===== src/rtl/bram_mul_arbiter.sv =====
// Two-requester round-robin front end that stages operands through BRAM and multiplies them on a DSP.
// Latency: rsp_valid rises 5+DSP_LAT cycles after the accept edge; one transaction in flight at a time.
// Backpressure: requesters are only ready in IDLE; the response holds until rsp_ready, blocking new grants.
module bram_mul_arbiter #(
    parameter int DATA_WIDTH = 4,
    parameter int MUL_WIDTH  = 25,
    parameter int BRAM_WIDTH = 18,
    parameter int BRAM_ADDR  = 12,
    parameter int DSP_LAT    = 1
) (
    input  logic                            clk,
    input  logic                            rst_n,
    // requester 0
    input  logic                            req0_valid,
    input  logic [DATA_WIDTH-1:0]           req0_a,
    input  logic [DATA_WIDTH-1:0]           req0_b,
    output logic                            req0_ready,
    // requester 1
    input  logic                            req1_valid,
    input  logic [DATA_WIDTH-1:0]           req1_a,
    input  logic [DATA_WIDTH-1:0]           req1_b,
    output logic                            req1_ready,
    // result channel
    output logic                            rsp_valid,
    output logic                            rsp_id,
    output logic [2*DATA_WIDTH-1:0]         rsp_data,
    input  logic                            rsp_ready,
    // BRAM port A: operand store
    output logic                            wrA,
    output logic [BRAM_WIDTH-1:0]           dinA,
    output logic [BRAM_ADDR-1:0]            addrA,
    input  logic [BRAM_WIDTH-1:0]           doutA,
    // BRAM port B: result log
    output logic                            wrB,
    output logic [BRAM_WIDTH-1:0]           dinB,
    output logic [BRAM_ADDR-1:0]            addrB,
    // DSP multiplier
    output logic [MUL_WIDTH-1:0]            A,
    output logic [BRAM_WIDTH-1:0]           B,
    input  logic [MUL_WIDTH+BRAM_WIDTH-1:0] C
);

    localparam int SLOT_W = 6;
    localparam int CNT_W  = $clog2(DSP_LAT + 2) + 1;
    // b sits at bit 9 of the operand word so a and b never overlap for any DATA_WIDTH <= 9
    localparam int B_LSB  = 9;

    typedef enum logic [2:0] {
        IDLE  = 3'd0,
        WRITE = 3'd1,
        READ  = 3'd2,
        LOAD  = 3'd3,
        MUL   = 3'd4,
        RESP  = 3'd5
    } state_t;

    state_t                  state_q;
    logic [SLOT_W-1:0]       slot_q;
    logic                    ptr_q;
    logic                    id_q;
    logic [CNT_W-1:0]        cnt_q;
    logic                    wrA_q;
    logic [BRAM_WIDTH-1:0]   dinA_q;
    logic [BRAM_ADDR-1:0]    addrA_q;
    logic                    wrB_q;
    logic [BRAM_WIDTH-1:0]   dinB_q;
    logic [BRAM_ADDR-1:0]    addrB_q;
    logic [MUL_WIDTH-1:0]    A_q;
    logic [BRAM_WIDTH-1:0]   B_q;
    logic                    rsp_valid_q;
    logic                    rsp_id_q;
    logic [2*DATA_WIDTH-1:0] rsp_data_q;

    logic                    grant_id_d;
    logic                    accept_d;
    logic [BRAM_WIDTH-1:0]   word_d;
    logic [2*DATA_WIDTH-1:0] prod_d;

    // Only part of the BRAM word and DSP product is meaningful; the rest is deliberately ignored
    logic unused_bits;
    assign unused_bits = ^{doutA, C};

    // Round-robin grant: pointer breaks ties, a lone requester always wins
    always_comb begin
        grant_id_d = (req0_valid && req1_valid) ? ptr_q : req1_valid;
        req0_ready = (state_q == IDLE) && req0_valid && !grant_id_d;
        req1_ready = (state_q == IDLE) && req1_valid &&  grant_id_d;
        accept_d   = req0_ready || req1_ready;
    end

    // Pack the granted operands into one BRAM word, and take the low product bits from the DSP
    always_comb begin
        word_d = '0;
        word_d[DATA_WIDTH-1:0]           = grant_id_d ? req1_a : req0_a;
        word_d[B_LSB+DATA_WIDTH-1:B_LSB] = grant_id_d ? req1_b : req0_b;
        prod_d = C[2*DATA_WIDTH-1:0];
    end

    // Transaction FSM with all BRAM, DSP and response outputs registered
    always_ff @(posedge clk or negedge rst_n) begin
        if (!rst_n) begin
            state_q     <= IDLE;
            slot_q      <= '0;
            ptr_q       <= 1'b0;
            id_q        <= 1'b0;
            cnt_q       <= '0;
            wrA_q       <= 1'b0;
            dinA_q      <= '0;
            addrA_q     <= '0;
            wrB_q       <= 1'b0;
            dinB_q      <= '0;
            addrB_q     <= '0;
            A_q         <= '0;
            B_q         <= '0;
            rsp_valid_q <= 1'b0;
            rsp_id_q    <= 1'b0;
            rsp_data_q  <= '0;
        end else begin
            case (state_q)
                IDLE: begin
                    if (accept_d) begin
                        id_q    <= grant_id_d;
                        wrA_q   <= 1'b1;
                        dinA_q  <= word_d;
                        addrA_q <= BRAM_ADDR'(slot_q);
                        state_q <= WRITE;
                    end
                end
                WRITE: begin
                    // Same slot stays on addrA so READ fetches what was just written
                    wrA_q   <= 1'b0;
                    state_q <= READ;
                end
                READ: begin
                    state_q <= LOAD;
                end
                LOAD: begin
                    A_q     <= MUL_WIDTH'(doutA[DATA_WIDTH-1:0]);
                    B_q     <= BRAM_WIDTH'(doutA[B_LSB+DATA_WIDTH-1:B_LSB]);
                    cnt_q   <= '0;
                    state_q <= MUL;
                end
                MUL: begin
                    // One cycle of margin beyond the DSP pipeline before sampling C
                    if (cnt_q == CNT_W'(DSP_LAT + 1)) begin
                        rsp_data_q  <= prod_d;
                        rsp_valid_q <= 1'b1;
                        rsp_id_q    <= id_q;
                        wrB_q       <= 1'b1;
                        dinB_q      <= BRAM_WIDTH'(prod_d);
                        addrB_q     <= BRAM_ADDR'({1'b1, slot_q});
                        state_q     <= RESP;
                    end else begin
                        cnt_q <= cnt_q + CNT_W'(1);
                    end
                end
                RESP: begin
                    // Result log write is a single pulse even if the response stalls
                    wrB_q <= 1'b0;
                    if (rsp_ready) begin
                        rsp_valid_q <= 1'b0;
                        slot_q      <= slot_q + SLOT_W'(1);
                        // Tie priority passes to the requester that was not just served
                        ptr_q       <= ~id_q;
                        state_q     <= IDLE;
                    end
                end
                default: begin
                    state_q <= IDLE;
                end
            endcase
        end
    end

    assign wrA       = wrA_q;
    assign dinA      = dinA_q;
    assign addrA     = addrA_q;
    assign wrB       = wrB_q;
    assign dinB      = dinB_q;
    assign addrB     = addrB_q;
    assign A         = A_q;
    assign B         = B_q;
    assign rsp_valid = rsp_valid_q;
    assign rsp_id    = rsp_id_q;
    assign rsp_data  = rsp_data_q;

endmodule


===== config.mk =====
export PLATFORM = ihp-sg13g2
export DESIGN_NAME = bram_mul_arbiter
export DESIGN_NICKNAME = d
export VERILOG_FILES = /design/src/rtl/bram_mul_arbiter.sv
export SDC_FILE = /design/constraint.sdc
export NUM_CORES = 1
export LEC_CHECK = 0
export BUFFER_PORTS_ARGS = -buffer_cell sg13g2_buf_2
export CAP_MARGIN = 40
export CORE_MARGIN = 18
export CORE_UTILIZATION = 36
export DETAILED_ROUTE_END_ITERATION = 12
export PLACE_DENSITY_LB_ADDON = 0.12
export SKIP_LAST_GASP = 1
export SLEW_MARGIN = 0
export SYNTH_ARGS = -nofsm -noshare
export SYNTH_HDL_FRONTEND = slang
export SYNTH_SLANG_ARGS = --single-unit

===== constraint.sdc =====
create_clock -name clk -period 1.03 [get_ports clk]
set_input_delay 0.206 -clock clk [delete_from_list [all_inputs] [get_ports clk]]
set_output_delay 0.206 -clock clk [all_outputs]
set_load 0.01 [all_outputs]

==> impl_metrics.tcl, run 1 <==
set metrics [dict create \
    status "finished, violations left" \
    violations "setup timing" \
    max-slew-margin-rel 0.909 \
    worst_pin_slew_ns 0.229 \
    maxCapViolations 0 \
    vias 1845 \
    clk-insertion-delay-late_ns 0.23 \
    p_leak_nw 482 \
    antenna_found_initial 0 \
    drt_iter0_markers 50 \
    synth_ff_type "dfrbpq_1" \
    cts_hold_buffers 0 \
    remaining_drc_errors 0 \
    routed_via_density 4.79 \
    powerDensity_nw_per_um2 1180 \
    rows 30 \
    place_hpwl_mm 8.15 \
    required_ns 0.82 \
    start_util 0.374 \
    fill_cells 807 \
    nets 468 \
    globalplace.congestion 0.582 \
    crit_buf_inv 2 \
    cp_max_fo 4 \
    die_w_um 153 \
    die_h_um 153 \
    grt_overflow 0 \
    min_path_type "in -> reg" \
    reg2reg_depth 7 \
    routed_wl_mm 9.99 \
    worst-path-stages 4 \
    grtUsagemetal2 0.128 \
    path_clk_slew_ns 0.05 \
    syn-instance-count 268 \
    syn_avg_cell_area_sq_um 18.5 \
    diodes 0 \
    cp-end-kind "primary output" \
    rsz0062_at_grt "true" \
    max_stage_delay_ns 0.20 \
    gr-usage-all-layers 0.0577 \
    syn-cell-area_sq_um 4970 \
    path_delay_family "simple AND/OR/NAND/NOR gates" \
    area_delta_synth_final_pct 21.3 \
    grt.busiest_layer "Metal2" \
    numCtsBuffers 9 \
    drv_fanout 0 \
    htree_num_levels 3 \
    io_buffer_count 87 \
    synth_seq_cells 55 \
    fin_area_sq_um 6020 \
    clock_path_buffers 2 \
    pre_cts_ws_ns 0.00571 \
    hold_viol 0 \
    detail_route.wl_per_cell_um 25.9 \
    finalMaxSlewViolations 0 \
    ys_seq_area_frac 0.543 \
    taps 0 \
    placed_area_sq_um 5720 \
    timing.final.crit_period_ns 1.04 \
    ir_drop_uv 17400 \
    first_pass_iters 4 \
    cp_cell_sequence "buf_8 > nor3_2 > and3_1 > buf_2" \
    whs_ns 0.161 \
    min_path_cells 2 \
    synth_cell_type_count 32 \
    crit_slowest_cell "dfrbpq_2" \
    fp.dieArea_sq_um 23500 \
    drt.antenna.violating_nets 0 \
    cts_tree "done" \
    clock_sinks 55 \
    period_share 1.01 \
    multi_input_comb_area_sq_um 1440 \
    register_area_sq_um 2700 \
    yosysWarnings 1 \
    grt_use_metal4 0 \
    critPathLaunchType "flip-flop" \
    skew_ns 0.00391 \
    worstSetupPathType "reg -> out" \
    use_metal3 0.105 \
    setup_viol 1 \
    fmax_mhz 965 \
    fin_ws_ns -0.00672 \
    drive_above_1_share 0.325 \
    grt_max_degree 9 \
    grt_pass1_vias 2109 \
    arrival_ns 0.83 \
    p_total_mw 7.12 \
    clk_root_buffer_cell "buf_4" \
    ios 199 \
    grt_first_pass_wirelength_mm 14.9 \
    core_area_sq_um 13300 \
    finalSetupTns_ns -0.00672 \
]
## cells in the final DEF, fill, tap and decap left out, drive strengths merged
cell type  count
buf          135
tielo         66
dfrbpq        55
mux2          29
inv           14
o21ai         12
nand3b         9
a21oi          9
a22oi          8
nor2           8
nor3           8
nand2          6
xnor2          4
nor2b          4
nand3          3
xor2           3
nand2b         3
and3           2
and2           2
or2            2
nor4           1
a221oi         1
or3            1
## timing repair
item / in CTS / in global routing
pin swaps: 2 / 5
gates resized for setup: 11 / 5
endpoints found under the setup margin: 7 / 20
setup buffers: 8 / 7
## worst reg2reg max path: stages, from the launching register on
cell	delay [ns]
dfrbpq_2	0.20
buf_1	0.08
nor2b_2	0.13
nand2_2	0.07
nor2b_2	0.08
buf_2	0.10
buf_8	0.08
mux2_1	0.16
## final timing paths
check | slack, ns | startpoint | endpoint
setup reg to reg | 0.03 | state_q[2]$_DFFE_PN0P_ | rsp_data[2]$_DFFE_PN0P_
hold / removal | 0.16 | doutA[10] | B[1]$_DFFE_PN0P_
max in group asynchronous | 0.51 | rst_n | rsp_data[3]$_DFFE_PN0P_
setup / recovery | -0.007 | state_q[2]$_DFFE_PN0P_ | req0_ready
hold reg to reg | 0.29 | wrB$_DFFE_PN0P_ | wrB$_DFFE_PN0P_
min in group asynchronous | 0.18 | rst_n | cnt_q[0]$_DFFE_PN0P_
## routing by layer
metal	wire length [um]	vias up
Metal1	-	1032
Metal2	4880	807
Metal3	5100	6
Metal4	6	0
Metal5	0	-
## layout make-up
| cell class | instances | area share |
|---|---|---|
| clock buffers | 9 | 0.0217 |
| repair buffers | 126 | 0.199 |
| clock inverters | 1 | 0.000904 |
| flip-flops and latches | 55 | 0.448 |
| multi-input cells | 115 | 0.239 |
| tie cells | 66 | 0.0795 |
| inverters | 13 | 0.0117 |
## kinds of logic after synthesis
group | share of synthesized area
buffers and inverters | 0.169
DFF | 0.543
and+or+nand+nor | 0.102
AOI/OAI and AO/OA | 0.0588
muxes | 0.106
xor gates and xnor gates | 0.0205
other | 0.00146
## power breakdown
part | switching [mW] | internal (mW) | total (mW)
clock network | 0.433 | 0.325 | 0.759
logic | 0.966 | 1.11 | 2.08
registers | 0.312 | 3.97 | 4.28
## cell usage after synthesis, types with 2 or more instances
library cell,instances,area [sq um]
and2_1,2,18.1
a22oi_1,8,86.8
nor2b_2,2,25.4
or2_1,2,18.1
mux2_1,29,526
nor3_1,5,45.4
nor2b_1,2,18.1
buf_8,2,47.2
inv_1,13,70.8
buf_2,2,18.1
nor3_2,3,49.0
a21oi_1,9,81.6
and3_1,2,25.4
xor2_1,3,43.5
nor2_1,7,50.8
o21ai_1,12,109
xnor2_1,4,58.1
buf_16,3,136
nand3b_1,9,114
nand3_1,3,27.2
dfrbpq_1,55,2690
nand2_1,5,36.3
buf_1,76,552
nand2b_1,2,18.1
## state kept, by name (all words and copies together), names as in the netlist
signal,count
dinA,8
rsp_data,8
addrB,7
addrA,6
slot_q,6
A,4
B,4
cnt_q,3
state_q,3
id_q,1
ptr_q,1
rsp_id,1
rsp_valid,1
wrA,1
wrB,1
## metrics by stage
stage                     std cells  utilization
after global placement          363        0.430
after detailed placement        363        0.430
after CTS                       381        0.449
after global routing            385        0.454
after floorplan                 333            -
final                           385        0.454
(Power assumes the default switching activity.)
==> inputs of run 2 (changes only) <==
--- a/config.mk
+++ b/config.mk
@@ -11,6 +11,7 @@
 export CORE_UTILIZATION = 36
 export DETAILED_ROUTE_END_ITERATION = 12
 export PLACE_DENSITY_LB_ADDON = 0.12
+export SETUP_SLACK_MARGIN = 0.5
 export SKIP_LAST_GASP = 1
 export SLEW_MARGIN = 0
 export SYNTH_ARGS = -nofsm -noshare
==> impl_metrics.tcl, run 2 (synthesis results as in run 1) <==
set metrics [dict create \
    period_share 0.998 \
    fp.dieArea_sq_um 23500 \
    path_clk_slew_ns 0.05 \
    metal4WireLength_um 42 \
    skew_ns 0.00904 \
    cts_tree "done" \
    clk-insertion-delay-late_ns 0.24 \
    fmax_mhz 973 \
    hold_end "B[1]$_DFFE_PN0P_" \
    remaining_drc_errors 0 \
    gr-usage-all-layers 0.0602 \
    grt_max_degree 9 \
    layout_commonest_cell "buf_2" \
    register_area_sq_um 2720 \
    crit_buf_inv 2 \
    grt_pass1_vias 2334 \
    reg2reg_depth 6 \
    fin_area_sq_um 6930 \
    metal2Wirelength_mm 5.56 \
    layout_common_cells "buf_2 (85), buf_1 (69), tielo (66)" \
    max-slew-margin-rel 0.912 \
    hold_viol 0 \
    fill_cells 766 \
    arrival_ns 1.14 \
    maxCapViolations 0 \
    finalMaxSlewViolations 0 \
    clock_sinks 55 \
    vias 1984 \
    cts_hold_buffers 0 \
    reg2reg_to "slot_q[2]$_DFFE_PN0P_" \
    p_leak_nw 445 \
    use_metal3 0.104 \
    grt.busiest_layer "Metal2" \
    routed_via_density 4.47 \
    numCtsBuffers 9 \
    dr_wl_metal3_mm 4.98 \
    drt_iter0_markers 69 \
    detail_route.wl_per_cell_um 23.8 \
    critPathLaunchType "flip-flop" \
    rsz0062_at_grt "true" \
    status "complete, no violations" \
    die_h_um 153 \
    drt.antenna.violating_nets 0 \
    die_w_um 153 \
    ios 199 \
    pre_cts_ws_ns 0.00609 \
    max_stage_delay_ns 0.22 \
    start_util 0.374 \
    min_path_cells 2 \
    clock_path_buffers 2 \
    first_pass_iters 4 \
    io_buffer_count 87 \
    grt_overflow 0 \
    cp_cell_sequence "buf_8 > nand3b_1 > buf_1 > nor2_2 > and3_1 > xor2_1" \
    placed_area_sq_um 5750 \
    nets 521 \
    drive_above_1_share 0.365 \
    hold_path.startpoint "doutA[10]" \
    powerDensity_nw_per_um2 1200 \
    area_delta_synth_final_pct 39.6 \
    cp-end-kind "flip-flop" \
    rrSetupSlack_ns 0.002 \
    htree_num_levels 3 \
    place_hpwl_mm 8.02 \
    globalplace.congestion 0.564 \
    ir_drop_uv 21900 \
    diodes 0 \
    fin_ws_ns 0.00191 \
    grt_use_metal4 0.000584 \
    routed_wl_mm 10.6 \
    required_ns 1.14 \
    path_delay_family "simple AND/OR/NAND/NOR gates" \
    worstSetupPathType "reg -> reg" \
    core_area_sq_um 13300 \
    taps 0 \
    cp_max_fo 3 \
    grt_first_pass_wirelength_mm 15.7 \
    drv_fanout 0 \
    clk_root_buffer_cell "buf_4" \
    timing.final.crit_period_ns 1.03 \
    antenna_found_initial 0 \
    min_path_type "in -> reg" \
    worstReg2RegStart "state_q[1]$_DFFE_PN0P_" \
    setup_viol 0 \
    grtUsagemetal2 0.140 \
    crit_slowest_cell "dfrbpq_2" \
    multi_input_comb_area_sq_um 1480 \
    worst_pin_slew_ns 0.220 \
    rows 30 \
]
## run 2: cell types whose count changed in the layout (fill, tap and decap cells not counted), sizes merged
cell,previous run,this run
buf,135,194
## run 2: report_power, final
part,switching [mW],internal (mW)
Combinational,1.19,1.92
Sequential,0.345,4.00
Clock,0.464,0.391
## run 2: final cells by class
class	instances	share of cell area
flip-flops and latches	55	0.393
repair buffers	179	0.286
multi-input cells	115	0.214
tie cells	66	0.0691
clock buffers	15	0.0251
inverters	13	0.0123
clock inverters	1	0.000785
## run 2: stage by stage
stage	utilization	power [mW]	TNS [ns]	cells	hold WS [ns]
after CTS	0.498	7.93	0	432	0.142
after floorplan	-	5.74	0	333	0.260
final	0.522	8.31	0	444	0.155
after detailed placement	0.433	6.33	0	363	0.284
after global placement	0.433	6.32	0	363	0.279
after global routing	0.522	8.79	-0.441	444	0.125
## run 2: metal layers
layer,vias to the layer above,part of all wire
Metal2,828,0.53
Metal3,6,0.47
Metal5,-,0
Metal1,1150,-
Metal4,0,0.0040
## run 2: worst max path at each step
stage	slack, ns	endpoint	start	cells after the start
2_1_floorplan	0.13	rsp_data[0]$_DFFE_PN0P_	state_q[0]$_DFFE_PN0P_	7
3_3_place_gp	0.02	rsp_data[0]$_DFFE_PN0P_	state_q[2]$_DFFE_PN0P_	5
3_5_place_dp	0.006	rsp_data[0]$_DFFE_PN0P_	state_q[2]$_DFFE_PN0P_	5
4_1_cts	0.01	req1_ready	state_q[2]$_DFFE_PN0P_	3
5_1_grt	-0.08	slot_q[2]$_DFFE_PN0P_	state_q[1]$_DFFE_PN0P_	6
6_report	0.002	slot_q[2]$_DFFE_PN0P_	state_q[1]$_DFFE_PN0P_	6
## run 2: repair_timing
action	4_1_cts	5_1_grt
setup buffers	53	12
pin swaps	11	15
resized for setup	44	30
endpoints found under the setup margin	106	106
